### src/rtl/tetris_pkg.sv
// Shared Tetris datapath types and constants: FSM states, line-clear point table, level defaults.
package tetris_pkg;

  typedef enum logic [1:0] {
    IDLE = 2'd0,
    ADD  = 2'd1,
    DONE = 2'd2
  } state_t;

  localparam int PTS_W = 4;

  localparam logic [PTS_W-1:0] PTS_1 = 4'd1;
  localparam logic [PTS_W-1:0] PTS_2 = 4'd3;
  localparam logic [PTS_W-1:0] PTS_3 = 4'd5;
  localparam logic [PTS_W-1:0] PTS_4 = 4'd8;

  localparam int DEF_LINES_PER_LEVEL = 10;
  localparam int DEF_MAX_LEVEL       = 9;

  // Values outside 1..4 are malformed events and score nothing.
  function automatic logic [PTS_W-1:0] base_points(input logic [2:0] n);
    case (n)
      3'd1:    return PTS_1;
      3'd2:    return PTS_2;
      3'd3:    return PTS_3;
      3'd4:    return PTS_4;
      default: return '0;
    endcase
  endfunction

endpackage

### src/rtl/adder.sv
// Ripple-carry adder with carry-in and signed-overflow flag.
module adder #(
  parameter int WIDTH = 8
) (
  input  logic [WIDTH-1:0] a,
  input  logic [WIDTH-1:0] b,
  input  logic             cin,
  output logic [WIDTH-1:0] sum,
  output logic             overflow
);

  logic [WIDTH:0] carry;

  assign carry[0] = cin;

  for (genvar i = 0; i < WIDTH; i++) begin : g_bit
    assign sum[i]     = a[i] ^ b[i] ^ carry[i];
    assign carry[i+1] = (a[i] & b[i]) | (a[i] & carry[i]) | (b[i] & carry[i]);
  end

  assign overflow = carry[WIDTH] ^ carry[WIDTH-1];

endmodule

### src/rtl/score_keeper.sv
// Score/level tracker: scales line-clear points by (level+1) through repeated ripple adds.
// Build option SCORE_SATURATE_EN: clamp score at all ones instead of wrapping.
//
// state | meaning
// IDLE  | ready for a line-clear event
// ADD   | adding latched base points once per cycle, add_cnt times
// DONE  | done pulse; line counter and level update
module score_keeper
  import tetris_pkg::*;
#(
  parameter int WIDTH           = 12,
  parameter int LEVEL_W         = 4,
  parameter int LINES_PER_LEVEL = DEF_LINES_PER_LEVEL,
  parameter int MAX_LEVEL       = DEF_MAX_LEVEL
) (
  input  logic               clk,
  input  logic               reset,
  input  logic               clear_valid,
  input  logic [2:0]         lines_cleared,
  output logic               ready,
  output logic               done,
  output logic [WIDTH-1:0]   score,
  output logic [LEVEL_W-1:0] level
);

  localparam logic [LEVEL_W:0]   CNT_ONE = 1;
  localparam logic [LEVEL_W-1:0] LVL_ONE = 1;
  localparam logic [LEVEL_W-1:0] MAX_LVL = LEVEL_W'(MAX_LEVEL);
  localparam logic [4:0]         LPL     = 5'(LINES_PER_LEVEL);

  state_t             state, state_nxt;
  logic [PTS_W-1:0]   base_q, base_in;
  logic [2:0]         lines_q;
  logic [LEVEL_W:0]   add_cnt;
  logic [3:0]         line_cnt, line_nxt;
  logic [4:0]         line_sum;
  logic               lvl_step;
  logic               accept, last_add;
  logic [WIDTH:0]     add_a, add_b, add_sum;
  logic [WIDTH-1:0]   score_add;
  logic               unused_ovf;

  assign base_in  = base_points(lines_cleared);
  assign accept   = clear_valid && ready;
  assign last_add = (add_cnt == CNT_ONE);

  always_ff @(posedge clk) begin
    if (reset) state <= IDLE;
    else       state <= state_nxt;
  end

  always_comb begin
    state_nxt = state;
    ready     = 1'b0;
    done      = 1'b0;
    case (state)
      IDLE: begin
        ready = 1'b1;
        if (clear_valid) state_nxt = (base_in == '0) ? DONE : ADD;
      end
      ADD:  if (last_add) state_nxt = DONE;
      DONE: begin
        done      = 1'b1;
        state_nxt = IDLE;
      end
      default: state_nxt = IDLE;
    endcase
  end

  // WIDTH+1 add so bit WIDTH carries the unsigned carry-out.
  assign add_a = {1'b0, score};
  assign add_b = (WIDTH+1)'(base_q);

  adder #(.WIDTH(WIDTH + 1)) u_adder (
    .a        (add_a),
    .b        (add_b),
    .cin      (1'b0),
    .sum      (add_sum),
    .overflow (unused_ovf)
  );

`ifdef SCORE_SATURATE_EN
  assign score_add = add_sum[WIDTH] ? '1 : add_sum[WIDTH-1:0];
`else
  logic unused_cout;
  assign unused_cout = add_sum[WIDTH];
  assign score_add   = add_sum[WIDTH-1:0];
`endif

  assign line_sum = {1'b0, line_cnt} + {2'b00, lines_q};
  assign lvl_step = (line_sum >= LPL);
  assign line_nxt = lvl_step ? 4'(line_sum - LPL) : line_sum[3:0];

  always_ff @(posedge clk) begin
    if (reset) begin
      score    <= '0;
      level    <= '0;
      line_cnt <= '0;
      base_q   <= '0;
      lines_q  <= '0;
      add_cnt  <= '0;
    end else begin
      case (state)
        IDLE: if (accept) begin
          base_q  <= base_in;
          lines_q <= (base_in != '0) ? lines_cleared : 3'd0;
          add_cnt <= {1'b0, level} + CNT_ONE;
        end
        ADD: begin
          score   <= score_add;
          add_cnt <= add_cnt - CNT_ONE;
        end
        DONE: begin
          line_cnt <= line_nxt;
          if (lvl_step && (level != MAX_LVL)) level <= level + LVL_ONE;
        end
        default: ;
      endcase
    end
  end

endmodule
### config.mk
export PLATFORM = ihp-sg13g2
export DESIGN_NAME = score_keeper
export DESIGN_NICKNAME = d
export VERILOG_FILES = /design/src/rtl/tetris_pkg.sv /design/src/rtl/adder.sv /design/src/rtl/score_keeper.sv
export SDC_FILE = /design/constraint.sdc
export NUM_CORES = 1
export LEC_CHECK = 0
export BUFFER_PORTS_ARGS = -buffer_cell sg13g2_buf_1
export CELL_PAD_IN_SITES_DETAIL_PLACEMENT = 0
export CELL_PAD_IN_SITES_GLOBAL_PLACEMENT = 1
export CORE_ASPECT_RATIO = 0.7
export CORE_MARGIN = 24
export CORE_UTILIZATION = 45
export CTS_CLUSTER_SIZE = 6
export DETAILED_ROUTE_END_ITERATION = 12
export PLACE_DENSITY_LB_ADDON = 0.3
export SETUP_SLACK_MARGIN = 0.15
export SLEW_MARGIN = 20
export SYNTH_ARGS = -nofsm -noshare
export SYNTH_HDL_FRONTEND = slang
export SYNTH_HIERARCHICAL = 1
export SYNTH_SLANG_ARGS = --single-unit
### constraint.sdc
create_clock -name clk -period 3.1 [get_ports clk]
set_input_delay 0.31 -clock clk [delete_from_list [all_inputs] [get_ports clk]]
set_output_delay 0.31 -clock clk [all_outputs]
set_load 0.02 [all_outputs]
==> results.json, run 1 <==
{
  "peakVddDrop_v": 0.00287,
  "drc": 0,
  "hold-path-endpoint": "lines_q[0]",
  "htree_levels": 3,
  "slew_headroom_pct": 87.9,
  "grt_usage_pct": 5.31,
  "wl_metal3_um": 4170,
  "cts_resized": 0,
  "cts_made_buffers": 9,
  "antenna_left": 0,
  "syn2layout_area_growth_pct": 15.4,
  "final.setup_skew_ns": 0.00434,
  "post-route-util_pct": 55.6,
  "hold_viol": 0,
  "num-nets-final": 444,
  "clockBufferDepth": 2,
  "cpLargestDelayFamily": "compound AO/OA/AOI/OAI gates",
  "min-delay-start": "lines_cleared[0]",
  "synthesis.area_mm2": 0.00461,
  "cp_slowest_stage_delay_ns": 0.25,
  "cts-root-buf": "buf_4",
  "place_ws_ns": 1.44,
  "status": "completed",
  "cp.required_ns": 3.19,
  "drv_slew": 0,
  "clock_sinks": 33,
  "rr_endpoint": "score[11]",
  "die_x_um": 169,
  "max_cap_violations": 0,
  "finalNonFillerCells": 443,
  "postSynthAreaPerCell_um2": 13.5,
  "r2r-start": "base_q[3]",
  "final_cell_area_mm2": 0.00531,
  "gp_congestion": 0.471,
  "place_area_mm2": 0.00515,
  "worstSkewPairLatency_ns": 0.22,
  "start_util_pct": 48.2,
  "topRoutingLayerUsed": "Metal4",
  "fin_setup_tns_ns": 0,
  "dpl.hpwl_um": 6700,
  "antennaDiodeCount": 0,
  "drt_iter0_markers": 142,
  "worstPathMaxFanout": 5,
  "endpoint_kind": "flop",
  "pwr-share-clk_pct": 22.3,
  "slowest_stage": "a221oi_1",
  "setup_ws_ns": 1.40,
  "drive_above_1_share_pct": 3.61,
  "setup_viol": 0,
  "postCtsHoldBufs": 0,
  "internal_power_uw": 776,
  "clkTransAtPathRegs_ns": 0.04,
  "min_path_type": "input pin to flop",
  "num_tap_cells": 0,
  "drv_fanout": 0,
  "finalCritPeriodShare_pct": 54.9,
  "fin_crit_ns": 1.70,
  "crit_chain": "buf_1 -> a221oi_1 -> o21ai_1 -> nand4_1 -> nand3_1 -> a221oi_1 -> nor3_1 -> o21ai_1 -> xnor2_1 -> nand2_1 -> a21oi_1",
  "worstSetupPathType": "flop to flop",
  "netlist_instances": 341,
  "grt_pass1_wl_um": 14100,
  "cp_num_buf_inv": 1,
  "switchingPower_uw": 222,
  "worstHoldPathCells": 3,
  "drt_wl_total_um": 8600,
  "grt.overflow.total": 0,
  "wl_metal4_um": 73,
  "timing.fmax_mhz": 588,
  "coreArea_mm2": 0.00956,
  "p_sw_share_pct": 22.2,
  "power_density_mw_per_mm2": 188,
  "ff2ff_setup_slack_ns": 1.40,
  "grt_pass1_vias": 2506,
  "wl_per_cell_um": 19.4,
  "dp.cells": 427,
  "cts_tree": "built",
  "hold_ws_ns": 0.329,
  "num_rows": 21,
  "die-area_mm2": 0.0224,
  "combPwrFrac_pct": 15.2,
  "grt_max_degree": 9,
  "num_vias": 2423,
  "ys.warnings.count": 4,
  "cp-start-kind": "flop",
  "firstDrtPassIters": 4,
  "worst_pin_slew_ns": 0.303,
  "cp.arrival_ns": 1.79,
  "top_level_ports": 24,
  "postCtsSetupBuffers": 0,
  "worstRegToRegCells": 11,
  "pwr-share-seq_pct": 62.4,
  "antenna_found_initial": 0,
  "power_uw": 998,
  "rsz0062_at_grt": "no",
  "cellLeakagePower_nw": 279,
  "drt-vias-per-instance": 5.47,
  "port_buffers": 23,
  "wl_metal2_um": 4360,
  "die_h_um": 133
}
==> worst register-to-register path, stage by stage (launching register included) <==
cell and delay [ns]:
dfrbpq_1 0.21, buf_1 0.13, a221oi_1 0.15, o21ai_1 0.15, nand4_1 0.08, nand3_1 0.14
a221oi_1 0.25, nor3_1 0.09, o21ai_1 0.11, xnor2_1 0.11, nand2_1 0.06, a21oi_1 0.09
==> power groups by stage <==
stage                     Combinational (mW)  Clock, mW  Sequential (mW)
final                                  0.152      0.223            0.623
after global routing                   0.173      0.252            0.625
after CTS                              0.151      0.232            0.623
after detailed placement               0.151          0            0.630
after global placement                 0.149          0            0.629
after floorplan                        0.117          0            0.629
==> worst max-delay path by stage <==
stage | startpoint | end | slack [ns] | cells after the start
global route | base_q[3] | score[11] | 1.26 | 11
floorplan | score[1] | score[11] | 1.65 | 10
global placement | base_q[3] | score[11] | 1.53 | 11
finish | base_q[3] | score[11] | 1.40 | 11
CTS | base_q[3] | score[11] | 1.41 | 11
detailed placement | base_q[3] | score[11] | 1.44 | 11
==> routing by layer <==
layer | GRT usage, % | up-vias
Metal2 | 12.0 | 1068
Metal1 | - | 1333
Metal3 | 9.53 | 22
Metal5 | 0 | -
Metal4 | 0 | 0
==> cell usage in the layout (no fill, tap or decap), types with 9 or more instances in the layout <==
| cell type | count |
|---|---|
| nand2_1 | 49 |
| a21oi_1 | 48 |
| buf_1 | 40 |
| nor2_1 | 34 |
| dfrbpq_1 | 33 |
| tiehi | 33 |
| tielo | 29 |
| inv_1 | 27 |
| xnor2_1 | 23 |
| o21ai_1 | 21 |
| and2_1 | 11 |
| a221oi_1 | 11 |
| nor3_1 | 10 |
| nand3_1 | 10 |
| xor2_1 | 9 |
| buf_4 | 9 |
==> registers in the layout (all words and copies together), names as in the netlist <==
register / cells
score: 12
add_cnt: 5
base_q: 4
level: 4
line_cnt: 4
lines_q: 2
state: 2
==> area by class of cell <==
class,instances,area [um^2]
clock buffer,9,131
clock inverter,7,38.1
fill,570,4250
inverter,20,109
multi-input combinational,272,2680
sequential,33,1620
tie,62,450
timing repair buffer,40,290
(Power assumes the default switching activity.)
==> inputs of run 2 (changes only) <==
--- a/config.mk
+++ b/config.mk
@@ -10,7 +10,7 @@
 export CELL_PAD_IN_SITES_GLOBAL_PLACEMENT = 1
 export CORE_ASPECT_RATIO = 0.7
 export CORE_MARGIN = 24
-export CORE_UTILIZATION = 45
+export CORE_UTILIZATION = 43
 export CTS_CLUSTER_SIZE = 6
 export DETAILED_ROUTE_END_ITERATION = 12
 export PLACE_DENSITY_LB_ADDON = 0.3
==> constraint.sdc (replaced) <==
create_clock -name clk -period 1.5 [get_ports clk]
set_input_delay 0.15 -clock clk [delete_from_list [all_inputs] [get_ports clk]]
set_output_delay 0.15 -clock clk [all_outputs]
set_load 0.02 [all_outputs]
==> run 2 against run 1 <==
Effect of this change: worst setup slack lost 1.4 ns; count of clock-buffer cells in the layout is the same; fmax grew 14%; routed wire length grew 3.2%; utilization shrank 1.2 points; combinational power grew 120%; via count grew 4.4%; cell count grew 6.1%.
==> results.json, run 2 (synthesis gave the netlist of run 1 again) <==
{
  "grt_pass1_vias": 2539,
  "clock_sinks": 33,
  "finalCritPeriodShare_pct": 99.1,
  "clockBufferDepth": 2,
  "antenna_left": 0,
  "timing.fmax_mhz": 673,
  "final_cell_area_mm2": 0.00558,
  "internal_power_mw": 1.62,
  "worstHoldPathCells": 3,
  "r2r-start": "base_q[1]",
  "combPwrFrac_pct": 15.8,
  "antenna_found_initial": 0,
  "htree_levels": 3,
  "slowest_stage": "dfrbpq_2",
  "drt_iter0_markers": 163,
  "cellLeakagePower_nw": 305,
  "final.setup_skew_ns": 0.00413,
  "grt_pass1_wl_um": 14700,
  "top_level_ports": 24,
  "syn2layout_area_growth_pct": 21.1,
  "worstSetupPathType": "flop to flop",
  "grt_max_degree": 9,
  "drt-vias-per-instance": 5.38,
  "fin_crit_ns": 1.49,
  "layout_common_cells": "buf_1, nand2_1, a21oi_1",
  "gp_congestion": 0.446,
  "reg_top3": "score: 12 flops, add_cnt: 5 flops",
  "rsz0062_at_grt": "yes",
  "num-nets-final": 471,
  "num_vias": 2530,
  "clkTransAtPathRegs_ns": 0.04,
  "wl_per_cell_um": 18.9,
  "p_sw_share_pct": 22.8,
  "slew_headroom_pct": 90.0,
  "pwr-share-seq_pct": 61.6,
  "drv_slew": 0,
  "post-route-util_pct": 54.4,
  "setup_viol": 0,
  "worstPathMaxFanout": 5,
  "drv_fanout": 0,
  "min-delay-start": "lines_cleared[0]",
  "cpLargestDelayFamily": "compound AO/OA/AOI/OAI gates",
  "place_area_mm2": 0.00526,
  "die_h_um": 135,
  "start_util_pct": 44.9,
  "cp_slowest_stage_delay_ns": 0.20,
  "cp_num_buf_inv": 4,
  "drc": 0,
  "antennaDiodeCount": 0,
  "largest-register": "score",
  "dpl.hpwl_um": 6720,
  "place_ws_ns": -0.0132,
  "grt_usage_pct": 5.48,
  "hold_ws_ns": 0.163,
  "num_rows": 22,
  "power_mw": 2.09,
  "hold_viol": 0,
  "layout_commonest_cell": "buf_1",
  "port_buffers": 23,
  "num_tap_cells": 0,
  "worstSkewPairLatency_ns": 0.23,
  "finalNonFillerCells": 470,
  "drt_wl_total_um": 8880,
  "switchingPower_uw": 476,
  "cts-root-buf": "buf_4",
  "drive_above_1_share_pct": 8.72,
  "power_density_mw_per_mm2": 375,
  "grt.overflow.total": 0,
  "endpoint_kind": "flop",
  "cp.required_ns": 1.60,
  "setup_ws_ns": 0.0138,
  "pwr-share-clk_pct": 22.6,
  "cp-startpoint": "base_q[1]",
  "coreArea_mm2": 0.0103,
  "cp.arrival_ns": 1.59,
  "cts_made_buffers": 9,
  "die_x_um": 172,
  "status": "completed",
  "worstRegToRegCells": 13,
  "cp_num_cells": 13,
  "fillers": 629,
  "min_path_type": "input pin to flop",
  "worst_pin_slew_ns": 0.250,
  "fin_setup_tns_ns": 0,
  "max_cap_violations": 0,
  "postCtsHoldBufs": 0,
  "firstDrtPassIters": 4,
  "cp-start-kind": "flop",
  "peakVddDrop_v": 0.00606,
  "dp.cells": 441,
  "largest_register_ffs": 12,
  "crit_chain": "a221oi_1 -> o21ai_1 -> buf_1 -> buf_1 -> buf_2 -> and2_2 -> a21o_1 -> o21ai_1 -> inv_1 -> a21oi_2 -> xnor2_1 -> nand2_1 -> a21oi_1",
  "die-area_mm2": 0.0231,
  "cts_tree": "built"
}
[run 2: cell types whose count changed in the layout (fill, tap and decap cells not counted), sizes merged]
| cell | delta |
|---|---|
| buf | +27 |
[run 2: worst register-to-register path, stage delays in order, from the launching register on]
cell	delay (ns)
dfrbpq_2	0.20
a221oi_1	0.17
o21ai_1	0.13
buf_1	0.09
buf_1	0.07
buf_2	0.08
and2_2	0.09
a21o_1	0.12
o21ai_1	0.05
inv_1	0.06
a21oi_2	0.07
xnor2_1	0.10
nand2_1	0.06
a21oi_1	0.07
[run 2: layout make-up]
class / instances / area (um^2) / share of cell area, %
tie: 62 / 450 / 8.07
clock buffer: 9 / 131 / 2.34
clock inverter: 7 / 38.1 / 0.683
multi-input combinational: 272 / 2720 / 48.8
sequential: 33 / 1630 / 29.2
timing repair buffer: 67 / 503 / 9.01
inverter: 20 / 109 / 1.95
[run 2: power by group through the flow]
| stage | Sequential, mW | Combinational, mW | Clock (mW) |
|---|---|---|---|
| after floorplan | 1.30 | 0.243 | 0 |
| after global placement | 1.30 | 0.314 | 0 |
| after detailed placement | 1.30 | 0.316 | 0 |
| after CTS | 1.29 | 0.323 | 0.491 |
| after global routing | 1.29 | 0.376 | 0.533 |
| final | 1.29 | 0.330 | 0.473 |
[run 2: worst paths after layout]
| path | to | slack, ns |
|---|---|---|
| max | score[6] | 0.01 |
| min | lines_q[0] | 0.16 |
| max reg2reg | score[6] | 0.01 |
| min reg2reg | score[11] | 0.33 |
[run 2: what timing repair did]
action / in CTS / in global routing
resized for setup: 7 / 12
cloned: 0 / 0
endpoints found under the setup margin: 5 / 12
pin swaps: 7 / 9
setup buffers: 10 / 3
[run 2: routing by layer]
metal	track usage, %	routed length, um	part of all wire [%]	vias to the layer above
Metal5	0	0	0	-
Metal4	0	76	0.86	0
Metal3	9.40	4130	46	30
Metal2	12.9	4680	53	1116
Metal1	-	-	-	1384
==> inputs of run 3 (changes only) <==
--- a/config.mk
+++ b/config.mk
@@ -13,7 +13,7 @@
 export CORE_UTILIZATION = 43
 export CTS_CLUSTER_SIZE = 6
 export DETAILED_ROUTE_END_ITERATION = 12
-export PLACE_DENSITY_LB_ADDON = 0.3
+export PLACE_DENSITY = 0.91
 export SETUP_SLACK_MARGIN = 0.15
 export SLEW_MARGIN = 20
 export SYNTH_ARGS = -nofsm -noshare
==> run 3 against run 2 <==
Effect of this change: cell area is 0.72% higher; critical path depth fell by 2; via count increased by 1.4%; utilization increased by 0.39 points; sequential cell count unchanged; clock power decreased by 0.8%; register-to-register slack about the same; first-iteration DRC count increased by 37%; hold slack got worse by 0.025 ns; global-route usage decreased by 0.19 points; total power is 0.29% lower; non-clock buffer count increased by 4; largest power group unchanged.
==> results.json, run 3 (synthesis gave the netlist of run 1 again) <==
{
  "seqCellArea_mm2": 0.00163,
  "die-area_mm2": 0.0231,
  "cp.required_ns": 1.60,
  "top_level_ports": 24,
  "worstSetupPathType": "flop to flop",
  "fin_crit_ns": 1.49,
  "cp.arrival_ns": 1.60,
  "fin_setup_tns_ns": 0,
  "pwr-share-clk_pct": 22.5,
  "cts_made_buffers": 9,
  "htree_levels": 3,
  "pwr-share-seq_pct": 61.7,
  "num_rows": 22,
  "grt_max_degree": 9,
  "wl_per_cell_um": 18.5,
  "layout_commonest_cell": "buf_1",
  "reg_top3": "score: 12 flops, add_cnt: 5 flops",
  "slowest_stage": "a221oi_1",
  "drive_above_1_share_pct": 8.23,
  "grt_pass1_vias": 2587,
  "die_x_um": 172,
  "port_buffers": 23,
  "clockBufferDepth": 2,
  "largest_register_ffs": 12,
  "gp_congestion": 0.454,
  "worst_pin_slew_ns": 0.364,
  "setup_viol": 0,
  "multi_input_area_mm2": 0.00272,
  "fillers": 614,
  "power_density_mw_per_mm2": 371,
  "slew_headroom_pct": 85.5,
  "cts-root-buf": "buf_4",
  "num_tap_cells": 0,
  "max_cap_violations": 0,
  "drv_slew": 0,
  "power_mw": 2.09,
  "final.setup_skew_ns": 0.00493,
  "drt_wl_total_um": 8770,
  "worstPathMaxFanout": 4,
  "antenna_found_initial": 0,
  "coreArea_mm2": 0.0103,
  "switchingPower_uw": 467,
  "grt_usage_pct": 5.29,
  "finalCritPeriodShare_pct": 99.6,
  "cpLargestDelayFamily": "compound AO/OA/AOI/OAI gates",
  "layout_common_cells": "buf_1, nand2_1, a21oi_1",
  "num_vias": 2565,
  "syn2layout_area_growth_pct": 22.0,
  "num-nets-final": 475,
  "antennaDiodeCount": 0,
  "grtUsagemetal3_pct": 8.82,
  "drv_fanout": 0,
  "peakVddDrop_v": 0.00872,
  "combPwrFrac_pct": 15.8,
  "cp_slowest_stage_delay_ns": 0.25,
  "internal_power_mw": 1.62,
  "grt_util_metal2_pct": 12.8,
  "cts_tree": "built",
  "start_util_pct": 44.9,
  "grt_pass1_wl_um": 14400,
  "clkTransAtPathRegs_ns": 0.04,
  "drt_iter0_markers": 224,
  "dpl.hpwl_um": 6560,
  "top_usage_layer": "Metal2",
  "cp_num_buf_inv": 0,
  "endpoint_kind": "flop",
  "firstDrtPassIters": 4,
  "antenna_left": 0,
  "timing.fmax_mhz": 670,
  "drc": 0,
  "die_h_um": 135,
  "worstSkewPairLatency_ns": 0.23,
  "drt-vias-per-instance": 5.41,
  "clock_sinks": 33,
  "status": "completed",
  "cellLeakagePower_nw": 307,
  "rsz0062_at_grt": "yes",
  "p_sw_share_pct": 22.4,
  "postCtsHoldBufs": 0,
  "min_path_type": "input pin to flop",
  "largest-register": "score",
  "hold_viol": 0,
  "crit_chain": "or2_2 -> nand3_1 -> o21ai_1 -> nand4_1 -> nand3_1 -> a221oi_1 -> nor3_1 -> o21ai_1 -> xnor2_1 -> nand2_1 -> a21oi_1",
  "cp-start-kind": "flop",
  "gr-usage-metal4_pct": 0,
  "grt.overflow.total": 0
}
[run 3: cell type report]
type                            count  area share [%]
Clock buffer                        9            2.32
Clock inverter                      7           0.678
Inverter                           20            1.94
Multi-Input combinational cell    272            48.4
Sequential cell                    33            29.0
Tie cell                           62            8.01
Timing Repair Buffer               71            9.69
[run 3: stage by stage]
step | util, % | hold WS, ns | area (um^2) | worst slack (ns) | std cells
after CTS | 54.0 | 0.129 | 5540 | 0.0224 | 469
final | 54.8 | 0.138 | 5620 | 0.00673 | 474
after global placement | 51.3 | 0.314 | 5260 | 0.0624 | 440
after detailed placement | 51.3 | 0.323 | 5260 | 0.0118 | 440
after floorplan | - | 0.264 | 5050 | 0.0854 | 401
after global routing | 54.8 | 0.137 | 5620 | -0.131 | 474
[run 3: per-layer routing]
metal,vias to the layer above,wire length (um)
Metal5,-,0
Metal4,0,224
Metal3,51,3850
Metal2,1117,4690
Metal1,1397,-
[run 3: what timing repair did]
item / in CTS / in global routing
setup buffers: 13 / 5
gates resized for setup: 7 / 12
pin swaps: 8 / 12
endpoints found under the setup margin: 5 / 11
[run 3: path summary, 6_finish.rpt]
check | from | end | slack (ns) | cells after the start
worst max register to register | base_q[1] | score[11] | 0.007 | 11
worst max-delay path | base_q[1] | score[11] | 0.007 | 11
worst min-delay path | reset | level[1] | 0.14 | 2
worst min register to register | base_q[0] | base_q[0] | 0.33 | 2
[run 3: power groups by stage]
| stage | clock network, mW | logic [mW] | registers [mW] |
|---|---|---|---|
| after global placement | 0 | 0.313 | 1.30 |
| final | 0.469 | 0.330 | 1.29 |
| after floorplan | 0 | 0.243 | 1.30 |
| after global routing | 0.523 | 0.373 | 1.29 |
| after detailed placement | 0 | 0.316 | 1.30 |
| after CTS | 0.485 | 0.323 | 1.29 |
